### src/rtl/ptpv2_pbus_master_if.sv
// Bundle of the command, response and pbus signals around ptpv2_pbus_master.
// Handshakes: a transfer happens on the rising edge where valid and ready are both 1;
// valid may not drop and its payload may not change until that edge.
interface ptpv2_pbus_master_if;
  logic        cmd_valid_i;
  logic        cmd_ready_o;
  logic        cmd_write_i;
  logic [31:0] cmd_addr_i;
  logic [31:0] cmd_wdata_i;
  logic        rsp_valid_o;
  logic        rsp_ready_i;
  logic [31:0] rsp_rdata_o;
  logic        rsp_err_o;
  logic        rsp_timeout_o;
  logic        busy_o;
  logic [31:0] pbus_addr_o;
  logic        pbus_write_o;
  logic        pbus_sel_o;
  logic        pbus_enable_o;
  logic [31:0] pbus_wdata_o;
  logic [31:0] pbus_rdata_i;
  logic        pbus_ready_i;
  logic        pbus_slverr_i;

  modport master (
    input  cmd_valid_i, cmd_write_i, cmd_addr_i, cmd_wdata_i, rsp_ready_i,
           pbus_rdata_i, pbus_ready_i, pbus_slverr_i,
    output cmd_ready_o, rsp_valid_o, rsp_rdata_o, rsp_err_o, rsp_timeout_o, busy_o,
           pbus_addr_o, pbus_write_o, pbus_sel_o, pbus_enable_o, pbus_wdata_o
  );

  modport slave (
    output cmd_valid_i, cmd_write_i, cmd_addr_i, cmd_wdata_i, rsp_ready_i,
           pbus_rdata_i, pbus_ready_i, pbus_slverr_i,
    input  cmd_ready_o, rsp_valid_o, rsp_rdata_o, rsp_err_o, rsp_timeout_o, busy_o,
           pbus_addr_o, pbus_write_o, pbus_sel_o, pbus_enable_o, pbus_wdata_o
  );
endinterface

### src/rtl/ptpv2_pbus_master.sv
// Single-beat command to pbus setup/access bridge with access timeout and a held response.
// All outputs are registers; state_dbg exposes the FSM state.
module ptpv2_pbus_master #(
  parameter int TIMEOUT_W   = 16,
  parameter int TIMEOUT_CYC = 1023
) (
  input  logic                pbus_clk,
  input  logic                pbus_rst,
  ptpv2_pbus_master_if.master bus,
  output logic [1:0]          state_dbg
);
  typedef enum logic [1:0] {IDLE = 2'd0, SETUP = 2'd1, ACCESS = 2'd2, RESP = 2'd3} state_t;

  localparam logic [TIMEOUT_W-1:0] CNT_MAX = '1;
  localparam logic [TIMEOUT_W-1:0] TO_LAST = TIMEOUT_W'(TIMEOUT_CYC - 1);
  localparam bit                   TO_EN   = (TIMEOUT_CYC != 0);

  state_t                state_q, state_d;
  logic                  write_q, write_d;
  logic [31:0]           addr_q, addr_d;
  logic [31:0]           wdata_q, wdata_d;
  logic                  sel_q, sel_d;
  logic                  enable_q, enable_d;
  logic                  rsp_valid_q, rsp_valid_d;
  logic [31:0]           rsp_rdata_q, rsp_rdata_d;
  logic                  rsp_err_q, rsp_err_d;
  logic                  rsp_to_q, rsp_to_d;
  logic                  cmd_ready_q, cmd_ready_d;
  logic                  busy_q, busy_d;
  logic [TIMEOUT_W-1:0]  cnt_q, cnt_d;

  always_comb begin
    state_d     = state_q;
    write_d     = write_q;
    addr_d      = addr_q;
    wdata_d     = wdata_q;
    sel_d       = sel_q;
    enable_d    = enable_q;
    rsp_valid_d = rsp_valid_q;
    rsp_rdata_d = rsp_rdata_q;
    rsp_err_d   = rsp_err_q;
    rsp_to_d    = rsp_to_q;
    cnt_d       = cnt_q;
    case (state_q)
      IDLE: begin
        if (bus.cmd_valid_i && cmd_ready_q) begin
          write_d = bus.cmd_write_i;
          addr_d  = bus.cmd_addr_i;
          wdata_d = bus.cmd_write_i ? bus.cmd_wdata_i : 32'h0;
          if (bus.cmd_addr_i[1:0] != 2'b00) begin
            // Misaligned: answer with an error without touching the bus.
            rsp_valid_d = 1'b1;
            rsp_err_d   = 1'b1;
            rsp_to_d    = 1'b0;
            rsp_rdata_d = 32'h0;
            state_d     = RESP;
          end else begin
            state_d = SETUP;
          end
        end
      end
      SETUP: begin
        sel_d    = 1'b1;
        enable_d = 1'b0;
        state_d  = ACCESS;
      end
      ACCESS: begin
        // First ACCESS cycle shows the setup phase on the bus; ready counts only once enable is out.
        if (!enable_q) begin
          enable_d = 1'b1;
        end else if (bus.pbus_ready_i) begin
          sel_d       = 1'b0;
          enable_d    = 1'b0;
          rsp_valid_d = 1'b1;
          rsp_rdata_d = write_q ? 32'h0 : bus.pbus_rdata_i;
          rsp_err_d   = bus.pbus_slverr_i;
          rsp_to_d    = 1'b0;
          state_d     = RESP;
        end else if (TO_EN && (cnt_q == TO_LAST)) begin
          sel_d       = 1'b0;
          enable_d    = 1'b0;
          rsp_valid_d = 1'b1;
          rsp_rdata_d = 32'h0;
          rsp_err_d   = 1'b1;
          rsp_to_d    = 1'b1;
          state_d     = RESP;
        end else begin
          cnt_d = (cnt_q == CNT_MAX) ? cnt_q : cnt_q + 1'b1;
        end
      end
      RESP: begin
        if (bus.rsp_ready_i) begin
          rsp_valid_d = 1'b0;
          cnt_d       = '0;
          state_d     = IDLE;
        end
      end
      default: state_d = IDLE;
    endcase
    cmd_ready_d = (state_d == IDLE);
    busy_d      = (state_d != IDLE);
  end

  always_ff @(posedge pbus_clk) begin
    if (pbus_rst) begin
      state_q     <= IDLE;
      write_q     <= 1'b0;
      addr_q      <= 32'h0;
      wdata_q     <= 32'h0;
      sel_q       <= 1'b0;
      enable_q    <= 1'b0;
      rsp_valid_q <= 1'b0;
      rsp_rdata_q <= 32'h0;
      rsp_err_q   <= 1'b0;
      rsp_to_q    <= 1'b0;
      cmd_ready_q <= 1'b1;
      busy_q      <= 1'b0;
      cnt_q       <= '0;
    end else begin
      state_q     <= state_d;
      write_q     <= write_d;
      addr_q      <= addr_d;
      wdata_q     <= wdata_d;
      sel_q       <= sel_d;
      enable_q    <= enable_d;
      rsp_valid_q <= rsp_valid_d;
      rsp_rdata_q <= rsp_rdata_d;
      rsp_err_q   <= rsp_err_d;
      rsp_to_q    <= rsp_to_d;
      cmd_ready_q <= cmd_ready_d;
      busy_q      <= busy_d;
      cnt_q       <= cnt_d;
    end
  end

  assign bus.cmd_ready_o   = cmd_ready_q;
  assign bus.rsp_valid_o   = rsp_valid_q;
  assign bus.rsp_rdata_o   = rsp_rdata_q;
  assign bus.rsp_err_o     = rsp_err_q;
  assign bus.rsp_timeout_o = rsp_to_q;
  assign bus.busy_o        = busy_q;
  assign bus.pbus_addr_o   = addr_q;
  assign bus.pbus_write_o  = write_q;
  assign bus.pbus_sel_o    = sel_q;
  assign bus.pbus_enable_o = enable_q;
  assign bus.pbus_wdata_o  = wdata_q;
  assign state_dbg         = state_q;
endmodule
### src/flat_wrapper.sv
// flat-port wrapper written by rule: the top's interface ports become plain ports
module ptpv2_pbus_master_flat 
#(
  parameter int TIMEOUT_W   = 16,
  parameter int TIMEOUT_CYC = 1023
)
  (pbus_clk, pbus_rst, state_dbg, bus_cmd_valid_i, bus_cmd_write_i, bus_cmd_addr_i, bus_cmd_wdata_i, bus_rsp_ready_i, bus_pbus_rdata_i, bus_pbus_ready_i, bus_pbus_slverr_i, bus_cmd_ready_o, bus_rsp_valid_o, bus_rsp_rdata_o, bus_rsp_err_o, bus_rsp_timeout_o, bus_busy_o, bus_pbus_addr_o, bus_pbus_write_o, bus_pbus_sel_o, bus_pbus_enable_o, bus_pbus_wdata_o);
  ptpv2_pbus_master_if bus_i ();
  input  logic pbus_clk;
  input  logic pbus_rst;
  output logic [1:0] state_dbg;
  input wire logic [$bits(bus_i.cmd_valid_i)-1:0] bus_cmd_valid_i;
  input wire logic [$bits(bus_i.cmd_write_i)-1:0] bus_cmd_write_i;
  input wire logic [$bits(bus_i.cmd_addr_i)-1:0] bus_cmd_addr_i;
  input wire logic [$bits(bus_i.cmd_wdata_i)-1:0] bus_cmd_wdata_i;
  input wire logic [$bits(bus_i.rsp_ready_i)-1:0] bus_rsp_ready_i;
  input wire logic [$bits(bus_i.pbus_rdata_i)-1:0] bus_pbus_rdata_i;
  input wire logic [$bits(bus_i.pbus_ready_i)-1:0] bus_pbus_ready_i;
  input wire logic [$bits(bus_i.pbus_slverr_i)-1:0] bus_pbus_slverr_i;
  output wire logic [$bits(bus_i.cmd_ready_o)-1:0] bus_cmd_ready_o;
  output wire logic [$bits(bus_i.rsp_valid_o)-1:0] bus_rsp_valid_o;
  output wire logic [$bits(bus_i.rsp_rdata_o)-1:0] bus_rsp_rdata_o;
  output wire logic [$bits(bus_i.rsp_err_o)-1:0] bus_rsp_err_o;
  output wire logic [$bits(bus_i.rsp_timeout_o)-1:0] bus_rsp_timeout_o;
  output wire logic [$bits(bus_i.busy_o)-1:0] bus_busy_o;
  output wire logic [$bits(bus_i.pbus_addr_o)-1:0] bus_pbus_addr_o;
  output wire logic [$bits(bus_i.pbus_write_o)-1:0] bus_pbus_write_o;
  output wire logic [$bits(bus_i.pbus_sel_o)-1:0] bus_pbus_sel_o;
  output wire logic [$bits(bus_i.pbus_enable_o)-1:0] bus_pbus_enable_o;
  output wire logic [$bits(bus_i.pbus_wdata_o)-1:0] bus_pbus_wdata_o;
  assign bus_i.cmd_valid_i = bus_cmd_valid_i;
  assign bus_i.cmd_write_i = bus_cmd_write_i;
  assign bus_i.cmd_addr_i = bus_cmd_addr_i;
  assign bus_i.cmd_wdata_i = bus_cmd_wdata_i;
  assign bus_i.rsp_ready_i = bus_rsp_ready_i;
  assign bus_i.pbus_rdata_i = bus_pbus_rdata_i;
  assign bus_i.pbus_ready_i = bus_pbus_ready_i;
  assign bus_i.pbus_slverr_i = bus_pbus_slverr_i;
  assign bus_cmd_ready_o = bus_i.cmd_ready_o;
  assign bus_rsp_valid_o = bus_i.rsp_valid_o;
  assign bus_rsp_rdata_o = bus_i.rsp_rdata_o;
  assign bus_rsp_err_o = bus_i.rsp_err_o;
  assign bus_rsp_timeout_o = bus_i.rsp_timeout_o;
  assign bus_busy_o = bus_i.busy_o;
  assign bus_pbus_addr_o = bus_i.pbus_addr_o;
  assign bus_pbus_write_o = bus_i.pbus_write_o;
  assign bus_pbus_sel_o = bus_i.pbus_sel_o;
  assign bus_pbus_enable_o = bus_i.pbus_enable_o;
  assign bus_pbus_wdata_o = bus_i.pbus_wdata_o;
  ptpv2_pbus_master #(.TIMEOUT_W(TIMEOUT_W), .TIMEOUT_CYC(TIMEOUT_CYC)) u_core (.pbus_clk(pbus_clk), .pbus_rst(pbus_rst), .bus(bus_i), .state_dbg(state_dbg));
endmodule
### config.mk
export PLATFORM = ihp-sg13g2
export DESIGN_NAME = ptpv2_pbus_master_flat
export DESIGN_NICKNAME = d
export VERILOG_FILES = /design/src/rtl/ptpv2_pbus_master_if.sv /design/src/rtl/ptpv2_pbus_master.sv /design/src/flat_wrapper.sv
export SDC_FILE = /design/constraint.sdc
export NUM_CORES = 1
export LEC_CHECK = 0
export BUFFER_PORTS_ARGS = -buffer_cell sg13g2_buf_4
export CELL_PAD_IN_SITES_DETAIL_PLACEMENT = 0
export CELL_PAD_IN_SITES_GLOBAL_PLACEMENT = 2
export CORE_MARGIN = 20
export CORE_UTILIZATION = 31
export CTS_CLUSTER_DIAMETER = 80
export CTS_CLUSTER_SIZE = 5
export DETAILED_ROUTE_END_ITERATION = 6
export GPL_TIMING_DRIVEN = 0
export PLACE_DENSITY = 0.8
export SLEW_MARGIN = 0
export SYNTH_ARGS = -nofsm -noshare
export SYNTH_HDL_FRONTEND = slang
export SYNTH_SLANG_ARGS = --single-unit
### constraint.sdc
create_clock -name pbus_clk -period 1.7 [get_ports pbus_clk]
set_input_delay 0.34 -clock pbus_clk [delete_from_list [all_inputs] [get_ports pbus_clk]]
set_output_delay 0.34 -clock pbus_clk [all_outputs]
set_load 0.02 [all_outputs]
==> results of run 1 <==
[per-stage QoR]
stage	TNS (ns)	util, %	power (uW)	instances
detailed placement	-7.366	44.49	5436	1046
global placement	0	43.35	5359	993
finish	0	49.51	9346	1110
CTS	0	49.22	9415	1105
floorplan	0	-	4798	787
global route	0	49.51	9704	1110
[final timing paths]
check / depth (start not counted) / endpoint / from / slack [ns]
setup / recovery: 10 / u_core.cnt_q[14] / u_core.cnt_q[5] / 0.13
hold / removal: 3 / u_core.bus.pbus_addr_o[3] / bus_cmd_addr_i[3] / 0.14
setup reg to reg: 10 / u_core.cnt_q[14] / u_core.cnt_q[5] / 0.13
hold reg to reg: 2 / u_core.bus.pbus_wdata_o[27] / u_core.bus.pbus_wdata_o[27] / 0.29
[where the power goes]
group	switching (uW)	internal [uW]
sequential	77.3	4150
clock	1140	2790
combinational	674	508
total	1890	7450
[cell families after synthesis]
| kind of cell | count (synthesis) |
|---|---|
| AND/OR/NAND/NOR | 283 |
| AO/OA/AOI/OAI | 181 |
| flip-flops | 122 |
| buffers and inverters | 79 |
| other | 1 |
[cells in the final DEF, fill, tap and decap left out, types with 16 or more instances in the layout]
| master | n |
|---|---|
| buf_2 | 17 |
| or3_1 | 34 |
| dfrbpq_1 | 120 |
| buf_4 | 217 |
| inv_1 | 26 |
| nor2_1 | 17 |
| buf_1 | 92 |
| nand3_1 | 46 |
| tiehi | 122 |
| a21oi_1 | 108 |
| nand2_1 | 149 |
| buf_16 | 16 |
| o21ai_1 | 52 |
| buf_8 | 34 |
[cell type report]
cell class / count / area [um^2] / share of cell area [%]
Sequential cell: 122 / 5980 / 35.75
Multi-Input combinational cell: 464 / 4222 / 25.24
Timing Repair Buffer: 268 / 3498 / 20.91
Clock buffer: 49 / 1504 / 8.991
Tie cell: 122 / 885.4 / 5.293
Buffer: 59 / 497.1 / 2.972
Inverter: 20 / 108.9 / 0.6508
Clock inverter: 6 / 32.66 / 0.1952
[what timing repair did]
item / CTS / global route
gates resized for setup: 6 / 20
pin swaps: 4 / 5
endpoints found under the setup margin: 43 / 67
setup buffers: 4 / 5
[per-layer routing]
| layer | wire length [um] | vias up | share of wire (%) | GRT usage (%) |
|---|---|---|---|---|
| Metal5 | 4 | - | 0.013 | 0 |
| Metal2 | 16570 | 2697 | 54 | 20.00 |
| Metal3 | 14060 | 39 | 46 | 13.04 |
| Metal4 | 189 | 2 | 0.61 | 0 |
| Metal1 | - | 3165 | - | - |
[tightest hold or removal path, delay by kind of cell]
family	cells	cell delay (ns)
buffers and inverters	1	0.06
and+or+nand+nor	1	0.03
AOI/OAI and AO/OA	1	0.05
[sequential cells by signal, summed over array words and instances, names as in the netlist]
name and flops:
u_core.bus.pbus_enable_o 1, u_core.state_dbg 2, u_core.bus.pbus_wdata_o 32, u_core.cnt_q 16, u_core.bus.rsp_rdata_o 32, u_core.bus.pbus_addr_o 32, u_core.bus.cmd_ready_o 1, u_core.bus.busy_o 1
u_core.bus.rsp_err_o 1, u_core.bus.rsp_valid_o 1, u_core.bus.pbus_sel_o 1, u_core.bus.rsp_timeout_o 1, u_core.bus.pbus_write_o 1
==> key figures, run 1 <==
Pwr
  • Worst vdd ir: 10260 uV
  • Total power per unit cell area: 558.7 mW/mm^2
  • Leak: 1.179 uW

Routing
  • Wire length per cell: 27.76 um
  • Detail Route Antenna Nets: 0
  • Final WL: 30820 um
  • Drt pass-1 iters: 4
  • Drt via density: 5.318
  • DR iter-0 viols: 274
  • Detailed-route DRC error count: 0
  • Vias post-DR: 5903

STA
  • Fmax: 638.8 MHz
  • Final Cycle Share: 92.09%
  • Hold Fails Final Rpt: 0
  • Slew Viols, Final: 0
  • RSZ-0062 raised after global routing: no
  • Final setup fails: 0
  • Min Tclk post-route: 1.566 ns
  • Final setup margin: 0.1345 ns
  • Relative slew slack: 87.58%
  • Max-fanout violation count: 1
  • Hold_ws: 0.1359 ns
  • Slew @ Worst Pin: 0.3114 ns
  • Skew final: 0.01192 ns

Yosys
  • Commonest cells in the netlist: nand2_1, dfrbpq_1, a21oi_1
  • Synth top area cells: dfrbpq_1, nand2_1, a21oi_1
  • Ys flop type: dfrbpq_1
  • Largest family of logic cells by synthesized area: simple AND/OR/NAND/NOR gates
  • Count leader, synth: nand2_1
  • Seq/Total Area, Yosys: 55.44%
  • XOR/XNOR Fraction of Synth Area: 0%
  • Synth top area share: 55.44%
  • Mean Syn Cell Area: 16.19 um^2
  • Mapped Area: 0.01078 mm^2
  • Warning count from the yosys run: 1
  • Synthesized flop and latch total: 122
  • Multiplexer share of the synthesized area: 0%
  • Synth area leader: dfrbpq_1
  • Netlist cell types: 28
  • Synth Instances: 666
  • Post-synthesis compound-gate area fraction: 16.07%
  • Simple-gate share of the synthesized area: 22.80%

Status
  • Status: complete, but fails checks
  • Failing checks: max-fanout violations

Global routing
  • Number of global-route vias before repair: 6301
  • GRT Residual Overflow: 0
  • Gr usage total: 8.073%
  • Largest net degree at the start of global routing: 17
  • Initial antenna violation count: 0
  • First-pass GRT wire length: 46180 um

Floorplan
  • Tapcells: 0
  • CORE AREA: 0.03379 mm^2
  • Die X: 226.5 um
  • Io pins: 209
  • Die Y-Extent: 226.5 um
  • FP Rows: 48
  • Die area: 0.05130 mm^2
  • Starting Density: 31.91%

Worst setup path
  • Critical path's top delay family: buffers and inverters
  • CP Max Fanout: 8
  • Worst Setup End Kind: register
  • Max incr delay on CP: 0.20 ns
  • Critical path's slowest cell: dfrbpq_2
  • Buf+Inv Stages, Crit Path: 5
  • CP Launch Type: register
  • Crit Path Category: reg2reg
  • Required @ worst endpoint: 1.93 ns
  • Critical-path cell list: nand4_1, buf_4, nor4_2, buf_1, buf_1, a21o_1, buf_2, buf_2, a221oi_1, o21ai_1
  • Crit path DAT: 1.80 ns

Placement
  • PortBufs: 206
  • Dpl hpwl: 24500 um
  • DP Area: 0.01503 mm^2
  • Placer Congestion: 0.5470
  • Place WS: -0.3162 ns

Finish
  • Share of cells above drive strength 1: 26.22%
  • Post-route cell area: 0.01673 mm^2
  • Ant diodes: 0
  • Final nets: 1209
  • Fill count: 2010
  • Area growth syn-to-layout: 55.17%

Clock network
  • Clock sinks: 122
  • Clock H-tree levels: 5
  • CTS buffer count: 49
  • Clock latency on the worst-skew pair: 0.37 ns
  • CTS tree: done
  • Clk root buf: buf_8
  • CTS clk-pin slew, worst paths: 0.02 ns
  • Clk buf depth: 3
  • Post-CTS Hold Buffers: 0

Min path
  • Tightest Hold Check Type: in2reg

Run
  • Max Cap Violations: 0
Note: power is estimated with default switching activity, not from simulation.
==> inputs of run 2 (changes only) <==
PLACE_DENSITY = 0.89   (was 0.8)
==> run 2 against run 1 <==
Net effect: the run still ends with max-fanout violations unresolved; via count grew 0.71%; die area is the same; non-clock buffer count grew 5; first-iteration DRC count shrank 31%; setup slack lost 0.027 ns; critical path depth is the same; core utilization grew 0.13 points; clock skew shrank 0.0068 ns; combinational power is essentially flat; routed wire length shrank 0.34%; hold slack gained 0.0069 ns; sequential cell count is the same; critical endpoint is now u_core.cnt_q[4]; largest cell class unchanged; highest routed layer unchanged.
==> key figures, run 2 (same netlist as run 1, synthesis figures left out) <==
Global routing
  • Largest net degree at the start of global routing: 17 (unchanged)
  • Initial antenna violation count: 0 (unchanged)
  • First-pass GRT wire length: 45900 um (-0.61%)
  • GRT Residual Overflow: 0 (unchanged)
  • Gr usage total: 7.962% (-0.11 points)
  • Number of global-route vias before repair: 6443 (+2.3%)

Worst setup path
  • Critical path's slowest cell: dfrbpq_1
  • Required @ worst endpoint: 1.93 ns (about the same)
  • Critical-path cell list: nand4_1, buf_1, buf_1, buf_1, nor4_2, a21o_1, buf_2, buf_4, a221oi_1, o21ai_1
  • Crit Path Category: reg2reg
  • CP dominant cell by count: buf_1
  • Worst Setup End Kind: register
  • CP Launch Type: register
  • Crit path DAT: 1.82 ns (+0.02 ns)
  • Max incr delay on CP: 0.20 ns (about the same)
  • CP Max Fanout: 8 (unchanged)

Routing
  • Drt pass-1 iters: 4 (unchanged)
  • Detail Route Antenna Nets: 0 (unchanged)
  • DR iter-0 viols: 188 (-31%)
  • Final WL: 30710 um (-0.34%)
  • Detailed-route DRC error count: 0 (unchanged)
  • Drt via density: 5.332 (+0.26%)
  • Vias post-DR: 5945 (+0.71%)
  • Wire length per cell: 27.54 um (-0.79%)

Clock network
  • CTS tree: done
  • CTS clk-pin slew, worst paths: 0.02 ns (about the same)
  • Clock latency on the worst-skew pair: 0.37 ns (about the same)
  • Clock sinks: 122 (unchanged)
  • Post-CTS Hold Buffers: 0 (unchanged)
  • Clk buf depth: 3 (unchanged)
  • Clock H-tree levels: 5 (unchanged)
  • CTS buffer count: 49 (unchanged)
  • Clk root buf: buf_8

STA
  • Skew final: 0.005117 ns (-0.006805 ns)
  • Slew Viols, Final: 0 (unchanged)
  • Slew @ Worst Pin: 0.3196 ns (+0.008176 ns)
  • Max-fanout violation count: 1 (unchanged)
  • Post-route setup TNS: 0 ns (unchanged)
  • Final Cycle Share: 93.70% (+1.6 points)
  • Min Tclk post-route: 1.593 ns (+0.02743 ns)
  • Relative slew slack: 87.26% (-0.33 points)
  • Hold Fails Final Rpt: 0 (unchanged)
  • Hold_ws: 0.1428 ns (+0.006903 ns)
  • Final setup fails: 0 (unchanged)
  • Fmax: 627.8 MHz (-1.7%)
  • Final setup margin: 0.1071 ns (-0.02743 ns)

Pwr
  • Leak: 1.177 uW (-0.23%)
  • Worst vdd ir: 9912 uV (-3.4%)
  • Total power per unit cell area: 557.3 mW/mm^2 (-0.25%)
  • Total Power: 9348 uW (about the same)

Finish
  • Fill count: 2006 (-0.20%)
  • Ant diodes: 0 (unchanged)
  • Most common cell after layout, fill and taps aside: buf_4
  • Final nets: 1214 (+0.41%)
  • Final Util: 49.64% (+0.13 points)
  • Most frequent cells in the layout: buf_4, nand2_1, tiehi
  • Area growth syn-to-layout: 55.59%
  • Share of cells above drive strength 1: 26.37% (+0.15 points)

Floorplan
  • CORE AREA: 0.03379 mm^2 (unchanged)
  • Die X: 226.5 um (unchanged)
  • Starting Density: 31.91% (unchanged)
  • Die Y-Extent: 226.5 um (unchanged)
  • Io pins: 209 (unchanged)
  • Tapcells: 0 (unchanged)
  • Die area: 0.05130 mm^2 (unchanged)
  • FP Rows: 48 (unchanged)

Placement
  • Placer Congestion: 0.5405 (-1.2%)
  • Dpl hpwl: 24450 um (-0.21%)
  • PortBufs: 206 (unchanged)
  • Place WS: -0.2608 ns (+0.05534 ns)

Run
  • Max Cap Violations: 0 (unchanged)

Min path
  • Tightest Hold Check Type: in2reg

Status
  • Status: complete, but fails checks
  • Failing checks: max-fanout violations
[run 2: cell types whose count changed in the layout (fill, tap and decap cells not counted)]
cell | previous run | this run
dfrbpq_1 | 120 | 121
buf_2 | 17 | 19
nand2_1 | 149 | 148
nor2b_1 | 1 | 0
dfrbpq_2 | 2 | 1
nor2b_2 | 0 | 1
nand2_2 | 0 | 1
buf_1 | 92 | 95
[run 2: critical path: cells and delay by family (launching register included)]
family | cells | cell delay, ns
flops | 1 | 0.20
compound gates | 3 | 0.36
buf+inv | 5 | 0.50
simple gates | 2 | 0.39
[run 2: timing repair]
item | CTS | global route
endpoints found under the setup margin | 78 | 88
resized for setup | 6 | 25
pin swaps | 4 | 6
setup buffers | 6 | 9
gates cloned | 0 | 0
[run 2: final cells by class]
type | instances | area [um^2] | share of cell area (%)
Timing Repair Buffer | 273 | 3538 | 21.09
Multi-Input combinational cell | 464 | 4229 | 25.21
Sequential cell | 122 | 5978 | 35.64
Clock buffer | 49 | 1504 | 8.967
Inverter | 20 | 108.9 | 0.6490
Buffer | 59 | 497.1 | 2.964
Clock inverter | 6 | 32.66 | 0.1947
Tie cell | 122 | 885.4 | 5.279
[run 2: routing by layer]
layer,routed length [um],global-route usage (%),share of wire [%],up-vias
Metal5,17,0,0.055,-
Metal4,543,0,1.8,2
Metal3,13910,13.06,45,77
Metal2,16240,19.47,53,2695
Metal1,-,-,-,3171
[run 2: final timing paths]
| check | slack [ns] | startpoint | cells after the start | end |
|---|---|---|---|---|
| max | 0.11 | u_core.cnt_q[6] | 10 | u_core.cnt_q[4] |
| min | 0.14 | bus_cmd_addr_i[3] | 3 | u_core.bus.pbus_addr_o[3] |
| max reg2reg | 0.11 | u_core.cnt_q[6] | 10 | u_core.cnt_q[4] |
| min reg2reg | 0.29 | u_core.bus.pbus_wdata_o[11] | 2 | u_core.bus.pbus_wdata_o[11] |
[run 2: power by group]
part / internal (uW) / switching [uW] / total [uW]
registers: 4150 / 79.7 / 4230
clock network: 2790 / 1130 / 3920
logic: 517 / 678 / 1190
total: 7460 / 1890 / 9350
[run 2: per-stage QoR]
step / std cells / area (um^2)
floorplan: 787 / 11660
global placement: 993 / 14650
detailed placement: 1046 / 15030
CTS: 1107 / 16640
global route: 1115 / 16770
finish: 1115 / 16770
==> inputs of run 3 (changes only) <==
PLACE_DENSITY = unset   (was 0.89)
PLACE_DENSITY_LB_ADDON = 0.1   (was unset)
==> run 3 against run 2 <==
Net effect: the flow still finishes with violations (max-fanout violations); combinational power barely moved; core utilization barely moved; first-iteration DRC count decreased by 0.53%; sequential cell count unchanged; cell count fell by 0.27%; clock skew is 0.0017 ns higher; global-route usage about the same; sequential share of layout area barely moved; largest cell class unchanged; largest power group unchanged; highest routed layer is now Metal4.
==> key figures, run 3 (same netlist as run 1, synthesis figures left out) <==
Status
  • Status: complete, but fails checks
  • Failing checks: max-fanout violations

Worst setup path
  • CP Max Fanout: 8 (unchanged)
  • Worst Setup End Kind: register
  • CP Launch Type: register
  • Crit path DAT: 1.82 ns (about the same)
  • Required @ worst endpoint: 1.93 ns (about the same)
  • Crit Path Category: reg2reg
  • CP dominant cell by count: buf_1
  • Max incr delay on CP: 0.20 ns (about the same)
  • Buf+Inv Stages, Crit Path: 3 (-2)
  • Critical path's slowest cell: dfrbpq_2
  • Critical path's top delay family: buffers and inverters
  • Critical-path cell list: nand4_1, buf_1, nor4_2, a21o_1, buf_2, buf_1, a221oi_1, o21ai_1

Placement
  • Cells after DPL: 1046 (unchanged)
  • PortBufs: 206 (unchanged)
  • DP Area: 0.01503 mm^2 (unchanged)
  • Dpl hpwl: 24640 um (+0.75%)
  • Placer Congestion: 0.5650 (+4.5%)

Routing
  • DR iter-0 viols: 187 (-0.53%)
  • Detail Route Antenna Nets: 0 (unchanged)
  • WL Metal4: 408 um (-25%)
  • Final WL: 30790 um (+0.25%)
  • Routed length on Metal3: 14470 um (+4.0%)
  • Drt via density: 5.244 (-1.7%)
  • Vias post-DR: 5831 (-1.9%)
  • Wire length per cell: 27.69 um (+0.52%)
  • WL Metal2: 15910 um (-2.0%)
  • Detailed-route DRC error count: 0 (unchanged)
  • Drt pass-1 iters: 4 (unchanged)

Global routing
  • First-pass GRT wire length: 45860 um (about the same)
  • GRT Residual Overflow: 0 (unchanged)
  • Initial antenna violation count: 0 (unchanged)
  • Largest net degree at the start of global routing: 17 (unchanged)
  • Number of global-route vias before repair: 6367 (-1.2%)
  • Gr usage total: 7.994% (+0.032 points)

Clock network
  • Clock sinks: 122 (unchanged)
  • CTS buffer count: 49 (unchanged)
  • Clock latency on the worst-skew pair: 0.37 ns (about the same)
  • CTS clk-pin slew, worst paths: 0.02 ns (about the same)
  • CTS tree: done
  • Clock H-tree levels: 5 (unchanged)
  • Post-CTS Hold Buffers: 0 (unchanged)
  • Clk buf depth: 3 (unchanged)
  • Clk root buf: buf_8

Finish
  • Area growth syn-to-layout: 55.54% (about the same)
  • Most common cell after layout, fill and taps aside: buf_4
  • Final nets: 1211 (-0.25%)
  • Post-route cell area: 0.01677 mm^2 (about the same)
  • Share of cells above drive strength 1: 27.16% (+0.79 points)
  • Final Util: 49.62% (about the same)
  • Final Non-Filler Cells: 1112 (-0.27%)
  • Ant diodes: 0 (unchanged)
  • Most frequent cells in the layout: buf_4, nand2_1, tiehi

STA
  • Slew @ Worst Pin: 0.2978 ns (-0.02179 ns)
  • Final setup fails: 0 (unchanged)
  • Max-fanout violation count: 1 (unchanged)
  • Skew final: 0.006825 ns (+0.001708 ns)
  • Relative slew slack: 88.12% (+0.87 points)
  • Fmax: 626.7 MHz (-0.17%)
  • Min Tclk post-route: 1.596 ns (+0.002767 ns)
  • Slew Viols, Final: 0 (unchanged)
  • Hold_ws: 0.1423 ns (-0.0005200 ns)
  • Hold Fails Final Rpt: 0 (unchanged)
  • RSZ-0062 raised after global routing: no
  • Final Cycle Share: 93.87% (+0.16 points)
  • Post-route setup TNS: 0 ns (unchanged)

Min path
  • Tightest Hold Check Type: in2reg

Pwr
  • Total power per unit cell area: 558.0 mW/mm^2 (+0.13%)
  • Leak: 1.169 uW (-0.66%)
  • Int Power: 7464 uW (about the same)
  • Flop pwr share: 45.2% (about the same)
  • Combinational Power Share: 12.8% (about the same)
  • Clk pwr share: 42.0% (about the same)
  • Worst vdd ir: 22380 uV (+130%)
  • Switching Fraction: 20.22% (+0.039 points)
  • Psw: 1892 uW (+0.29%)

Floorplan
  • Starting Density: 31.91% (unchanged)
  • Die Y-Extent: 226.5 um (unchanged)
  • Io pins: 209 (unchanged)
  • Die X: 226.5 um (unchanged)
  • FP Rows: 48 (unchanged)
  • CORE AREA: 0.03379 mm^2 (unchanged)
  • Tapcells: 0 (unchanged)
  • Die area: 0.05130 mm^2 (unchanged)

Run
  • Max Cap Violations: 0 (unchanged)
-- run 3: changes by cell type in the layout (fill, tap and decap cells not counted) --
cell,delta
a21oi_1,-1
a21oi_2,+1
buf_1,-8
buf_2,+5
dfrbpq_1,-3
dfrbpq_2,+3
nand2_1,+1
nand2_2,-1
-- run 3: final timing paths --
check	startpoint	to	slack (ns)	cells after the start
hold / removal	bus_cmd_addr_i[20]	u_core.bus.pbus_addr_o[20]	0.14	3
setup reg to reg	u_core.cnt_q[5]	u_core.cnt_q[14]	0.10	8
setup / recovery	u_core.cnt_q[5]	u_core.cnt_q[14]	0.10	8
hold reg to reg	u_core.bus.pbus_wdata_o[21]	u_core.bus.pbus_wdata_o[21]	0.29	2
-- run 3: worst register-to-register path: cells and delay by family (launching register included) --
| kind | cells | stage delay, ns |
|---|---|---|
| AO/OA/AOI/OAI | 3 | 0.44 |
| flip-flops | 1 | 0.20 |
| buffers and inverters | 3 | 0.45 |
| AND/OR/NAND/NOR | 2 | 0.38 |
-- run 3: stage by stage --
step           worst slack (ns)  power, uW
3_5_place_dp            -0.2924       5442
6_report                 0.1043       9357
4_1_cts                 0.01252       9402
2_1_floorplan            0.3708       4798
3_3_place_gp           0.007177       5371
5_1_grt                0.005248       9699
-- run 3: what timing repair did --
item                       in CTS  in global routing
gates resized for setup        12                 23
pin swaps                       3                  7
setup buffers                   3                  8
setup endpoints to repair      72                 90
-- run 3: power by group through the flow --
| stage | sequential (uW) | clock, uW | combinational, uW |
|---|---|---|---|
| after floorplan | 4330 | 0 | 464 |
| after global placement | 4250 | 0 | 1120 |
| after detailed placement | 4260 | 0 | 1180 |
| after CTS | 4230 | 3970 | 1200 |
| after global routing | 4250 | 4120 | 1330 |
| final | 4230 | 3930 | 1200 |
-- run 3: cell type report --
| class | count | area [um^2] |
|---|---|---|
| clock buffers | 49 | 1504 |
| repair buffers | 270 | 3525 |
| plain buffers | 59 | 497.1 |
| clock inverters | 6 | 32.66 |
| multi-input cells | 464 | 4231 |
| inverters | 20 | 108.9 |
| fillers | 2040 | 17020 |
| flip-flops and latches | 122 | 5984 |
| tie cells | 122 | 885.4 |
-- run 3: layer usage --
layer | global-route usage [%] | vias up | part of all wire [%]
Metal5 | 0 | - | 0
Metal4 | 0 | 0 | 1.3
Metal3 | 13.43 | 42 | 47
Metal2 | 19.14 | 2629 | 52
Metal1 | - | 3160 | -
